File: src/rtl/traffic_pkg.sv
// Shared traffic-light definitions: controller state codes and the emergency
// arbiter FSM encoding.
package traffic_pkg;

  typedef enum logic [2:0] {
    S_NS_GREEN  = 3'd0,
    S_NS_YELLOW = 3'd1,
    S_NS_RED    = 3'd2,
    S_EW_GREEN  = 3'd3,
    S_EW_YELLOW = 3'd4,
    S_EW_RED    = 3'd5,
    S_EMG_NS    = 3'd6,
    S_EMG_EW    = 3'd7
  } ctrl_state_e;

  typedef enum logic [1:0] {
    ARB_IDLE,
    ARB_GRANT,
    ARB_SERVICE,
    ARB_COOLDOWN
  } arb_state_e;

  typedef enum logic {
    DIR_NS = 1'b0,
    DIR_EW = 1'b1
  } emg_dir_e;

  // True when the controller reports the emergency state for direction dir.
  function automatic logic is_emg_ack(input logic [2:0] ctrl, input emg_dir_e dir);
    return (dir == DIR_NS) ? (ctrl == S_EMG_NS) : (ctrl == S_EMG_EW);
  endfunction

endpackage

File: src/rtl/emg_debounce.sv
// Two-flop synchroniser plus debounce counter for one emergency request line;
// emits a registered one-cycle pulse on each debounced rising edge.
module emg_debounce #(
  parameter int unsigned DEBOUNCE_TICKS = 16
) (
  input  logic clk,
  input  logic rst,
  input  logic raw_i,
  output logic rise_o
);

  localparam int unsigned CW = $clog2(DEBOUNCE_TICKS + 1);

  logic          sync1_q, sync2_q;
  logic          level_q, level_d;
  logic          prev_q;
  logic          rise_q, rise_d;
  logic [CW-1:0] cnt_q, cnt_d;

  always_comb begin
    cnt_d   = '0;
    level_d = level_q;
    if (sync2_q != level_q) begin
      if (cnt_q == CW'(DEBOUNCE_TICKS - 1)) begin
        level_d = sync2_q;
      end else begin
        cnt_d = cnt_q + CW'(1);
      end
    end
    // Edge is taken from the registered level so the pulse lands one edge later.
    rise_d = level_q & ~prev_q;
  end

  always_ff @(posedge clk) begin
    if (rst) begin
      sync1_q <= 1'b0;
      sync2_q <= 1'b0;
      level_q <= 1'b0;
      prev_q  <= 1'b0;
      rise_q  <= 1'b0;
      cnt_q   <= '0;
    end else begin
      sync1_q <= raw_i;
      sync2_q <= sync1_q;
      level_q <= level_d;
      prev_q  <= level_q;
      rise_q  <= rise_d;
      cnt_q   <= cnt_d;
    end
  end

  assign rise_o = rise_q;

endmodule

File: src/rtl/emg_request_arbiter.sv
// Emergency request front end: debounces NS/EW requests, latches them as
// pending and grants one direction at a time with ack, timeout and cooldown.
module emg_request_arbiter
  import traffic_pkg::*;
#(
  parameter int unsigned DEBOUNCE_TICKS = 16,
  parameter int unsigned ACK_TIMEOUT    = 1024,
  parameter int unsigned COOLDOWN_TICKS = 64
) (
  input  logic       clk,
  input  logic       rst,
  input  logic       raw_emg_ns,
  input  logic       raw_emg_ew,
  input  logic [2:0] ctrl_state,
  output logic       emg_ns,
  output logic       emg_ew,
  output logic       pend_ns,
  output logic       pend_ew,
  output logic       busy,
  output logic       timeout_pulse
);

  localparam int unsigned TMAX = (ACK_TIMEOUT > COOLDOWN_TICKS) ? ACK_TIMEOUT : COOLDOWN_TICKS;
  localparam int unsigned TW   = $clog2(TMAX + 1);

  arb_state_e    state_q, state_d;
  emg_dir_e      dir_q, dir_d;
  emg_dir_e      last_dir_q, last_dir_d;
  logic [TW-1:0] timer_q, timer_d;
  logic          pend_ns_q, pend_ns_d;
  logic          pend_ew_q, pend_ew_d;
  logic          emg_ns_q, emg_ns_d;
  logic          emg_ew_q, emg_ew_d;
  logic          timeout_q, timeout_d;
  logic          ns_rise, ew_rise;
  logic          ack;
  logic          clr_ns, clr_ew;

  emg_debounce #(.DEBOUNCE_TICKS(DEBOUNCE_TICKS)) u_db_ns (
    .clk    (clk),
    .rst    (rst),
    .raw_i  (raw_emg_ns),
    .rise_o (ns_rise)
  );

  emg_debounce #(.DEBOUNCE_TICKS(DEBOUNCE_TICKS)) u_db_ew (
    .clk    (clk),
    .rst    (rst),
    .raw_i  (raw_emg_ew),
    .rise_o (ew_rise)
  );

  always_comb begin
    state_d    = state_q;
    dir_d      = dir_q;
    last_dir_d = last_dir_q;
    timeout_d  = 1'b0;
    clr_ns     = 1'b0;
    clr_ew     = 1'b0;
    ack        = is_emg_ack(ctrl_state, dir_q);

    case (state_q)
      ARB_IDLE: begin
        if (pend_ns_q || pend_ew_q) begin
          state_d = ARB_GRANT;
          if (pend_ns_q && pend_ew_q) begin
            dir_d = (last_dir_q == DIR_NS) ? DIR_EW : DIR_NS;
          end else begin
            dir_d = pend_ns_q ? DIR_NS : DIR_EW;
          end
        end
      end
      ARB_GRANT: begin
        if (ack) begin
          state_d    = ARB_SERVICE;
          last_dir_d = dir_q;
          clr_ns     = (dir_q == DIR_NS);
          clr_ew     = (dir_q == DIR_EW);
        end else if (timer_q == TW'(ACK_TIMEOUT - 1)) begin
          state_d   = ARB_COOLDOWN;
          timeout_d = 1'b1;
        end
      end
      ARB_SERVICE: begin
        if (!ack) state_d = ARB_COOLDOWN;
      end
      ARB_COOLDOWN: begin
        if (timer_q == TW'(COOLDOWN_TICKS - 1)) state_d = ARB_IDLE;
      end
      default: state_d = ARB_IDLE;
    endcase

    // Saturating so a long SERVICE or IDLE dwell cannot wrap into a false match.
    if (state_d != state_q) begin
      timer_d = '0;
    end else if (timer_q == '1) begin
      timer_d = timer_q;
    end else begin
      timer_d = timer_q + TW'(1);
    end

    pend_ns_d = ns_rise | (pend_ns_q & ~clr_ns);
    pend_ew_d = ew_rise | (pend_ew_q & ~clr_ew);
    emg_ns_d  = (state_d == ARB_GRANT) && (dir_d == DIR_NS);
    emg_ew_d  = (state_d == ARB_GRANT) && (dir_d == DIR_EW);
  end

  always_ff @(posedge clk) begin
    if (rst) begin
      state_q    <= ARB_IDLE;
      dir_q      <= DIR_NS;
      last_dir_q <= DIR_EW;
      timer_q    <= '0;
      pend_ns_q  <= 1'b0;
      pend_ew_q  <= 1'b0;
      emg_ns_q   <= 1'b0;
      emg_ew_q   <= 1'b0;
      timeout_q  <= 1'b0;
    end else begin
      state_q    <= state_d;
      dir_q      <= dir_d;
      last_dir_q <= last_dir_d;
      timer_q    <= timer_d;
      pend_ns_q  <= pend_ns_d;
      pend_ew_q  <= pend_ew_d;
      emg_ns_q   <= emg_ns_d;
      emg_ew_q   <= emg_ew_d;
      timeout_q  <= timeout_d;
    end
  end

  assign emg_ns        = emg_ns_q;
  assign emg_ew        = emg_ew_q;
  assign pend_ns       = pend_ns_q;
  assign pend_ew       = pend_ew_q;
  assign busy          = (state_q != ARB_IDLE);
  assign timeout_pulse = timeout_q;

endmodule

File: config.mk
export PLATFORM = ihp-sg13g2
export DESIGN_NAME = emg_request_arbiter
export DESIGN_NICKNAME = d
export VERILOG_FILES = /design/src/rtl/traffic_pkg.sv /design/src/rtl/emg_debounce.sv /design/src/rtl/emg_request_arbiter.sv
export SDC_FILE = /design/constraint.sdc
export NUM_CORES = 1
export LEC_CHECK = 0
export BUFFER_PORTS_ARGS = -buffer_cell sg13g2_buf_4
export CAP_MARGIN = 20
export CORE_MARGIN = 22
export CORE_UTILIZATION = 45
export DETAILED_ROUTE_END_ITERATION = 10
export HOLD_SLACK_MARGIN = 0.05
export SLEW_MARGIN = 20
export SYNTH_ARGS = -nofsm -noshare
export SYNTH_HDL_FRONTEND = slang
export SYNTH_SLANG_ARGS = --single-unit
File: constraint.sdc
create_clock -name clk -period 1.4 [get_ports clk]
set_input_delay 0.14 -clock clk [delete_from_list [all_inputs] [get_ports clk]]
set_output_delay 0.14 -clock clk [all_outputs]
set_load 0.005 [all_outputs]
---- After elaboration in Yosys (flattened, before gate mapping) ----
Index checks and enable logic that the tools add are counted.
storage, ports and cells
  bits in registers ....................... 40
  input port bits ......................... 7
  output and inout port bits .............. 6
  logic and storage cells ................. 83
operators by class
  add/sub/neg operators ................... 3
  equal/unequal tests ..................... 14
  muxes and demuxes ....................... 17
  bitwise logic cells ..................... 15
  reductions and logical operators ........ 13
operators with widths
  cell                                                    count
  adder 11 x 1 -> 11 bit (second input constant)          1
  equality test 11 x 10 -> 1 bit (second input constant)  1
  equality test 11 bit (second input constant)            1
  equality test 11 x 6 -> 1 bit (second input constant)   1
  2-to-1 mux 1 bit                                        11
  adder 5 x 1 -> 5 bit (second input constant)            2
  equality test 5 x 4 -> 1 bit (second input constant)    2
  2-to-1 mux 2 bit                                        5
  NOT 1 bit                                               9
  OR reduction 3 bit                                      3
  one-hot mux 2 bit (4 select lines)                      1
  equality test 3 bit (second input constant)             2
  AND reduction 2 bit                                     3
  bitwise AND 1 bit                                       4
  equality test 2 x 1 -> 1 bit (second input constant)    2
  equality test 2 bit (second input constant)             2
  logical AND 1 bit                                       3
  zero test 2 bit                                         1
  != test 1 bit                                           2
  != test 2 bit                                           1
  OR 1 bit                                                2
  nonzero test 2 bit                                      1
  OR reduction 2 bit                                      1
  logical OR 1 bit                                        1

---- Logic depth before layout (Yosys ltp) ----
Gate-level depths: netlist of the first run.
  depth after elaboration ................. 7
  depth in mapped cells ................... 6
  depth with buffers taken out ............ 4

---- By module ----
A second synthesis of the first run with hierarchy kept.
unflattened totals
  cells, all modules ...................... 178
  area, all modules ....................... 3,295.0 um^2
modules (own cells, without submodules)
  module               instances  cells an instance  area an instance (um^2)  seq. area each (um^2)
  emg_request_arbiter  1          114                1,876.1                  979.8
  emg_debounce         2          32                 709.4                    489.9

---- Worst setup path after synthesis of the first run ----
Ideal clock, no wire load.
  kind .................................... register -> register
  start ................................... register timer_q[6]
  end ..................................... register timer_q[2]
  library setup time ...................... 134 ps
  data arrival time ....................... 879 ps
  required time ........................... 1,266 ps
  slack ................................... 387 ps
  stages on the path, launching flop included .. 7
  path buffers ............................ 2
  path through ............................ dfrbpq_1 > buf_16 > and4_1 > nand4_1 > nand4_1 > buf_2 > a221oi_1
on the way
  word-level cells in the longest chain between the ends .. 6
  elaborated cells between the ends (all ways) .. 9
  classes of those cells .................. 4 x eq/ne; 4 x mux; 1 x reduce/logical
RTL lines
  item                                line                        RTL
  start: declaration                  emg_request_arbiter.sv:29   logic [TW-1:0] timer_q, timer_d;
  start signal: assignment            emg_request_arbiter.sv:123  timer_q <= timer_d;
  equality test 11 x 10 -> 1 bit      emg_request_arbiter.sv:79   end else if (timer_q == TW'(ACK_TIMEOUT - 1)) begin
  2-to-1 mux 2 bit                    emg_request_arbiter.sv:79
  2-to-1 mux 2 bit                    emg_request_arbiter.sv:74   if (ack) begin
  one-hot mux 2 bit (4 select lines)  emg_request_arbiter.sv:62   case (state_q)
  != test 2 bit                       emg_request_arbiter.sv:94   if (state_d != state_q) begin
  OR reduction 2 bit (no line)        --
Parallel ways exist; a longest one is shown, timed or not.
A chain may end at the register's enable or synchronous reset.

---- Final worst setup path of the first run ----
  start ................................... register dir_q
  end ..................................... register timer_q[2]
on the way
  word-level cells in the longest chain between the ends .. 5
  elaborated cells between the ends (all ways) .. 6
  classes of those cells .................. 1 x eq/ne; 4 x mux; 1 x reduce/logical
RTL lines
  item                                    line                                                  RTL
  start: declaration                      emg_request_arbiter.sv:27                             emg_dir_e dir_q, dir_d;
  start signal: assignment                emg_request_arbiter.sv:121                            dir_q <= dir_d;
  2-to-1 mux 1 bit (*)                    traffic_pkg.sv:30                                     return (dir == DIR_NS) ? (ctrl == S_EMG_NS) : (ctrl == S_EMG_EW);
  2-to-1 mux 2 bit (on tied branches)     emg_request_arbiter.sv:85, emg_request_arbiter.sv:74
  one-hot mux 2 bit (4 select lines) (*)  emg_request_arbiter.sv:62
  != test 2 bit (*)                       emg_request_arbiter.sv:94
  OR reduction 2 bit (no line) (*)        --
Every way passes the cells marked *; elsewhere a longest branch is shown, timed or not.

==> impl_metrics.csv, run 1 <==
group,metric,value,unit
sta,hold_ws,64.51,ps
sta,period_share,84.71,%
drt,wl_metal2,2351,um
drt,viasPerCell,5.393,
global_routing,grt_max_degree,9,
setup_path,setup.worst_path.start_class,"register",
sta,report.final.slew_viol_count,0,
finish,fin_nets,253,
clocking,cts_root_buf,"buf_4",
drt,dr.pass1.iters,4,
synth,syn_avg_cell_area,18.72,um2
synth,synth_largest_area_cell,"dfrbpq_1",
finish,area_growth_syn_to_layout,16.87,%
synth,yosysSeqAreaShare,57.85,%
synth,synth-simple-area-share,22.71,%
pwr,irDropWorstVdd,7213,uV
sta,post-route-min-period,1186,ps
setup_path,cp-end-kind,"register",
pwr,power.switching,273.4,uW
pwr,power_density,525.9,mW/mm2
global_routing,grt_pass1_vias,1301,
drt,post-route-drc-count,0,
sta,grt_setup_unrepaired,"false",
floorplan,tapCellCount,0,
setup_path,crit_required,1490,ps
sta,fin_tns_setup,0,ps
sta,clock_skew,3.635,ps
drt,wl_per_cell,17.85,um
floorplan,ioPinCount,13,
drt,wl_metal3,1968,um
run,maxCapViolations,0,
setup_path,crit_path_max_incr_delay,220,ps
clocking,clk_path_buf_depth,2,
sta,fmax,843.2,MHz
synth,synthCells,181,
clocking,cts_tree,"done",
synth,synth_xor_area_share,3.857,%
setup_path,worstPathMaxFanout,8,
clocking,clock_latency,230,ps
synth,synth_comb_area_leader,"simple AND/OR/NAND/NOR gates",
run_status,status,"finished, final reports clean",
floorplan,start_util,47.15,%
drt,ant_nets,0,
synth,syn_area,0.003387,mm2
setup_path,crit_path_top_delay_cell,"dfrbpq_1",
clocking,cts_buffers,9,
placed_design,gp_congestion,0.4857,
global_routing,track_usage,3.786,%
finish,num_antenna_cells,0,
setup_path,critPathArrivalTime,1280,ps
setup_path,crit_chain,"xnor2_1 -> a21o_1 -> nand4_1 -> buf_1 -> a221oi_1",
synth,yosysMostFrequentCell,"dfrbpq_1",
setup_path,critPathKind,"register to register",
sta,slew_headroom,91.27,%
drt,num_vias,1316,
global_routing,gr-total-overflow,0,
pwr,p_int,1.808,mW
finish,drive_above_1_share,9.836,%
synth,synth_top_cell_area_share,57.85,%
global_routing,grt_first_pass_wirelength,7070,um
synth,synth_compound_gate_area_share,11.30,%
pwr,power_frac_clock,22.7,%
pwr,p_total,2.082,mW
synth,synth_flop_cell,"dfrbpq_1",
drt,metal4WireLength,35,um
synth,synth.mux.area_fraction,0,%
pwr,p_comb_share,2.4,%
drt,dr.max_layer_used,"Metal4",
floorplan,die_height,130.8,um
pwr,p_leak,218.5,nW
clocking,clkSlewWorstSetupHoldPaths,40,ps
synth,ys_ff_latch,40,
placed_design,io_buffers,12,
synth,synthTopCellsByArea,"dfrbpq_1 58%, nor2_1 4.3%, a221oi_1 3.9%, nand2_1 3.2%, a21oi_1 2.9%",
sta,setup_viol,0,
pwr,seqPwrFrac,74.9,%
clocking,cts_num_sinks,40,
pwr,switching_share,13.13,%
sta,tightestPinTransition,219.0,ps
synth,yosys_warnings,1,
floorplan,dieArea,0.01710,mm2
sta,hold_viol,0,
floorplan,core,0.007185,mm2
floorplan,die_x,130.8,um
synth,synth_cell_type_count,28,
clocking,ctsHtreeMaxLevel,3,
drt,wl,4355,um
hold_path,hold_path_class,"primary input to register",
synth,synth_commonest_cells,"40 x dfrbpq_1, 20 x nor2_1, 15 x nand2_1, 11 x a21oi_1, 11 x nor2b_1",
global_routing,antenna_found_initial,0,
floorplan,placementRows,22,
sta,fanout_violations,0,
drt,drt_iter0_markers,51,
placed_design,dp.final_hpwl,3233,um
==> registers in the layout (all words and copies together), names as in the netlist, 2 cells and up <==
| signal | flops |
|---|---|
| u_db_ns.cnt_q | 5 |
| u_db_ew.cnt_q | 5 |
| timer_q | 11 |
| state_q | 2 |
==> power groups by stage <==
stage                     clock network [mW]  logic, mW  registers [mW]
after floorplan                            0     0.0320            1.58
after global placement                     0     0.0455            1.58
after detailed placement                   0     0.0463            1.58
after CTS                              0.502     0.0466            1.56
after global routing                   0.546     0.0565            1.56
final                                  0.473     0.0505            1.56
==> per-layer routing <==
layer,track usage [%],vias to the layer above
Metal1,-,759
Metal2,9.736,549
Metal3,5.884,8
Metal4,0,0
Metal5,0,-
==> placed cells by master, fill, tap and decap left out, drive strengths merged <==
cell / synthesis / layout
buf: 6 / 28
nand2: 15 / 15
nor2b: 11 / 11
dfrbpq: 40 / 40
inv: 7 / 7
xnor2: 3 / 3
tiehi: 1 / 40
and2: 5 / 5
and4: 7 / 7
nand3: 8 / 8
nor3: 3 / 3
nor2: 20 / 20
a21o: 3 / 3
xor2: 6 / 6
o21ai: 9 / 9
dlygate4sd3: 0 / 2
and3: 4 / 4
nand2b: 1 / 1
a21oi: 11 / 11
or2: 1 / 1
nor4: 1 / 1
a221oi: 9 / 9
nand4: 7 / 7
a22oi: 3 / 3
==> kinds of logic after synthesis <==
family / after synthesis
XOR/XNOR: 9
flip-flops: 40
AO/OA/AOI/OAI: 35
AND/OR/NAND/NOR: 83
buffers and inverters: 13
other: 1
==> through the flow <==
stage	cells	worst slack, ps	cell area, um2	util (%)
2_1_floorplan	220	386.6	3671	-
3_3_place_gp	233	248.4	3796	52.83
3_5_place_dp	233	201.0	3796	52.83
4_1_cts	242	183.0	3926	54.65
5_1_grt	244	112.5	3959	55.10
6_report	244	214.0	3959	55.10
==> critical path: cells and delay by family (launching register included) <==
kind	cells	cell delay (ps)
buf+inv	1	190
xor+xnor	1	150
compound gates	2	300
simple gates	1	180
flops	1	220
==> area by class of cell <==
type                       count  area (um2)
inverter                       7       38.10
clock buffer                   9       130.6
fill                         391        3226
multi-input combinational    127        1283
tie                           40       290.3
sequential                    40        1960
timing repair buffer          21       257.6
==> repair_timing <==
action | 4_1_cts | 5_1_grt
hold buffers | 0 | 2
hold endpoints to repair | 0 | 2
gates resized for setup | 0 | 0
setup buffers | 0 | 0
==> final timing paths <==
| check | cells past startpoint | to | slack [ps] | from |
|---|---|---|---|---|
| setup / recovery | 5 | timer_q[2]$_SDFFE_PP0N_ | 210 | dir_q$_SDFF_PP0_ |
| hold / removal | 2 | state_q[1]$_SDFF_PP0_ | 60 | rst |
| setup reg to reg | 5 | timer_q[2]$_SDFFE_PP0N_ | 210 | dir_q$_SDFF_PP0_ |
| hold reg to reg | 1 | u_db_ns.rise_o$_SDFF_PP0_ | 230 | u_db_ns.prev_q$_SDFF_PP0_ |
(Power assumes the default switching activity.)
==> inputs of run 2 (changes only) <==
- clock period: 1.4 -> 1.1 ns (I/O delays scaled with it)
==> run 2 against run 1 <==
Net effect:
- the run now ends with negative setup slack unresolved
- first-iteration DRC count shrank 20%
- hold slack gained 25 ps
- global-route usage rose by 0.38 points
- final area grew 5.2%
- largest cell class unchanged
==> impl_metrics.csv, run 2 (synthesized netlist as in run 1, its figures left out) <==
group,metric,value,unit
setup_path,crit_required,1190,ps
clocking,clk_path_buf_depth,2,
placed_design,io_buffers,12,
pwr,irDropWorstVdd,4393,uV
global_routing,grt_pass1_vias,1455,
sta,grt_setup_unrepaired,"true",
finish,drive_above_1_share,10.82,%
floorplan,ioPinCount,13,
global_routing,gr-total-overflow,0,
sta,post-route-min-period,1111,ps
global_routing,grt_first_pass_wirelength,7977,um
sta,tightestPinTransition,197.7,ps
placed_design,placed_area,0.003950,mm2
clocking,clock_latency,230,ps
setup_path,r2r_start,"dir_q$_SDFF_PP0_",
pwr,power_frac_clock,22.5,%
drt,metal4WireLength,33,um
run_status,status,"finished, violations left",
clocking,cts_tree,"done",
setup_path,worstPathMaxFanout,8,
pwr,power.switching,347.4,uW
floorplan,core,0.007185,mm2
sta,slew_headroom,92.12,%
finish,fin_area,0.004164,mm2
floorplan,placementRows,22,
sta,period_share,101.0,%
setup_path,crit_path_start,"dir_q$_SDFF_PP0_",
pwr,power_density,638.5,mW/mm2
clocking,cts_root_buf,"buf_4",
global_routing,track_usage,4.165,%
finish,area_growth_syn_to_layout,22.92,%
placed_design,dp.final_hpwl,3676,um
clocking,cts_buffers,9,
drt,wl_metal3,2006,um
sta,clock_skew,6.054,ps
floorplan,tapCellCount,0,
finish,top_regs,"timer_q: 11 flops, u_db_ew.cnt_q: 5 flops, u_db_ns.cnt_q: 5 flops",
clocking,ctsHtreeMaxLevel,3,
placed_design,gp_congestion,0.4841,
pwr,p_comb_share,3.0,%
finish,largest_reg_flops,11,
floorplan,start_util,47.15,%
finish,final_common_cell,"tiehi",
sta,fmax,899.8,MHz
setup_path,critPathKind,"register to register",
finish,num_antenna_cells,0,
drt,wl_per_cell,17.78,um
sta,fanout_violations,0,
pwr,p_leak,204.1,nW
pwr,seqPwrFrac,74.6,%
setup_path,setup.worst_path.start_class,"register",
floorplan,dieArea,0.01710,mm2
drt,viasPerCell,5.310,
drt,post-route-drc-count,0,
pwr,p_int,2.311,mW
pwr,switching_share,13.07,%
floorplan,die_height,130.8,um
sta,finalWorstSetupSlack,-11.30,ps
sta,hold_viol,0,
clocking,clkSlewWorstSetupHoldPaths,40,ps
finish,fin_nets,277,
sta,report.final.slew_viol_count,0,
finish,fin_util,57.95,%
global_routing,antenna_found_initial,0,
global_routing,grt_max_degree,9,
setup_path,cp-end-kind,"register",
finish,regMostFlops,"timer_q",
hold_path,hp-start,"ctrl_state[0]",
drt,ant_nets,0,
sta,setup_viol,2,
drt,drt_iter0_markers,41,
run_status,failed_checks,"negative setup slack",
drt,num_vias,1423,
floorplan,die_x,130.8,um
clocking,cts_num_sinks,40,
run,maxCapViolations,0,
drt,wl_metal2,2725,um
hold_path,hold_path_class,"primary input to register",
setup_path,critPathArrivalTime,1200,ps
drt,dr.max_layer_used,"Metal4",
finish,final_cell_mix,"40 x tiehi, 39 x dfrbpq_1, 27 x buf_1, 21 x buf_4, 20 x nor2_1",
drt,dr.pass1.iters,4,
drt,wl,4765,um
## run 2: through the flow
step / hold slack [ps] / std cells / setup slack (ps) / setup TNS, ps / power (mW)
floorplan: 200.1 / 220 / 86.56 / 0 / 2.045
global placement: 218.3 / 252 / 13.52 / 0 / 2.071
detailed placement: 223.9 / 252 / -16.18 / -69.86 / 2.073
CTS: 80.27 / 265 / 10.09 / 0 / 2.683
global route: 80.07 / 268 / -74.26 / -408.0 / 2.743
finish: 89.76 / 268 / -11.30 / -13.60 / 2.659
## run 2: final cells by class
cell class | instances | area [um2]
Fill cell | 402 | 3021
Clock buffer | 9 | 130.6
Inverter | 7 | 38.10
Sequential cell | 40 | 1961
Tie cell | 40 | 290.3
Multi-Input combinational cell | 127 | 1283
Timing Repair Buffer | 45 | 460.9
## run 2: worst paths after layout
check / to / slack [ps] / cells past startpoint
worst max-delay path: timer_q[5]$_SDFFE_PP0N_ / -10 / 5
worst min-delay path: last_dir_q$_SDFFE_PP1P_ / 90 / 3
worst max register to register: timer_q[5]$_SDFFE_PP0N_ / -10 / 5
worst min register to register: u_db_ns.rise_o$_SDFF_PP0_ / 230 / 1
## run 2: repair_timing
item                                    CTS  global route
gates resized for setup                   1             3
endpoints found under the hold margin     5             0
hold buffers                              3             0
endpoints found under the setup margin    7            11
pin swaps                                 0             5
setup buffers                             1             3
## run 2: worst max-delay path, cell delays in order (launching register included)
cell      delay (ps)
dfrbpq_1         190
xnor2_1          160
a21o_1           160
nand4_1          190
buf_8            140
a221oi_1         140
## run 2: power groups by stage
stage | clock network, mW | registers, mW | logic (mW)
3_5_place_dp | 0 | 2.00 | 0.0685
2_1_floorplan | 0 | 2.00 | 0.0407
3_3_place_gp | 0 | 2.00 | 0.0675
5_1_grt | 0.673 | 1.98 | 0.0896
4_1_cts | 0.626 | 1.98 | 0.0760
6_report | 0.598 | 1.98 | 0.0786
## run 2: per-layer routing
layer,vias up,track usage [%]
Metal1,812,-
Metal2,607,11.17
Metal3,4,6.128
Metal4,0,0
Metal5,-,0
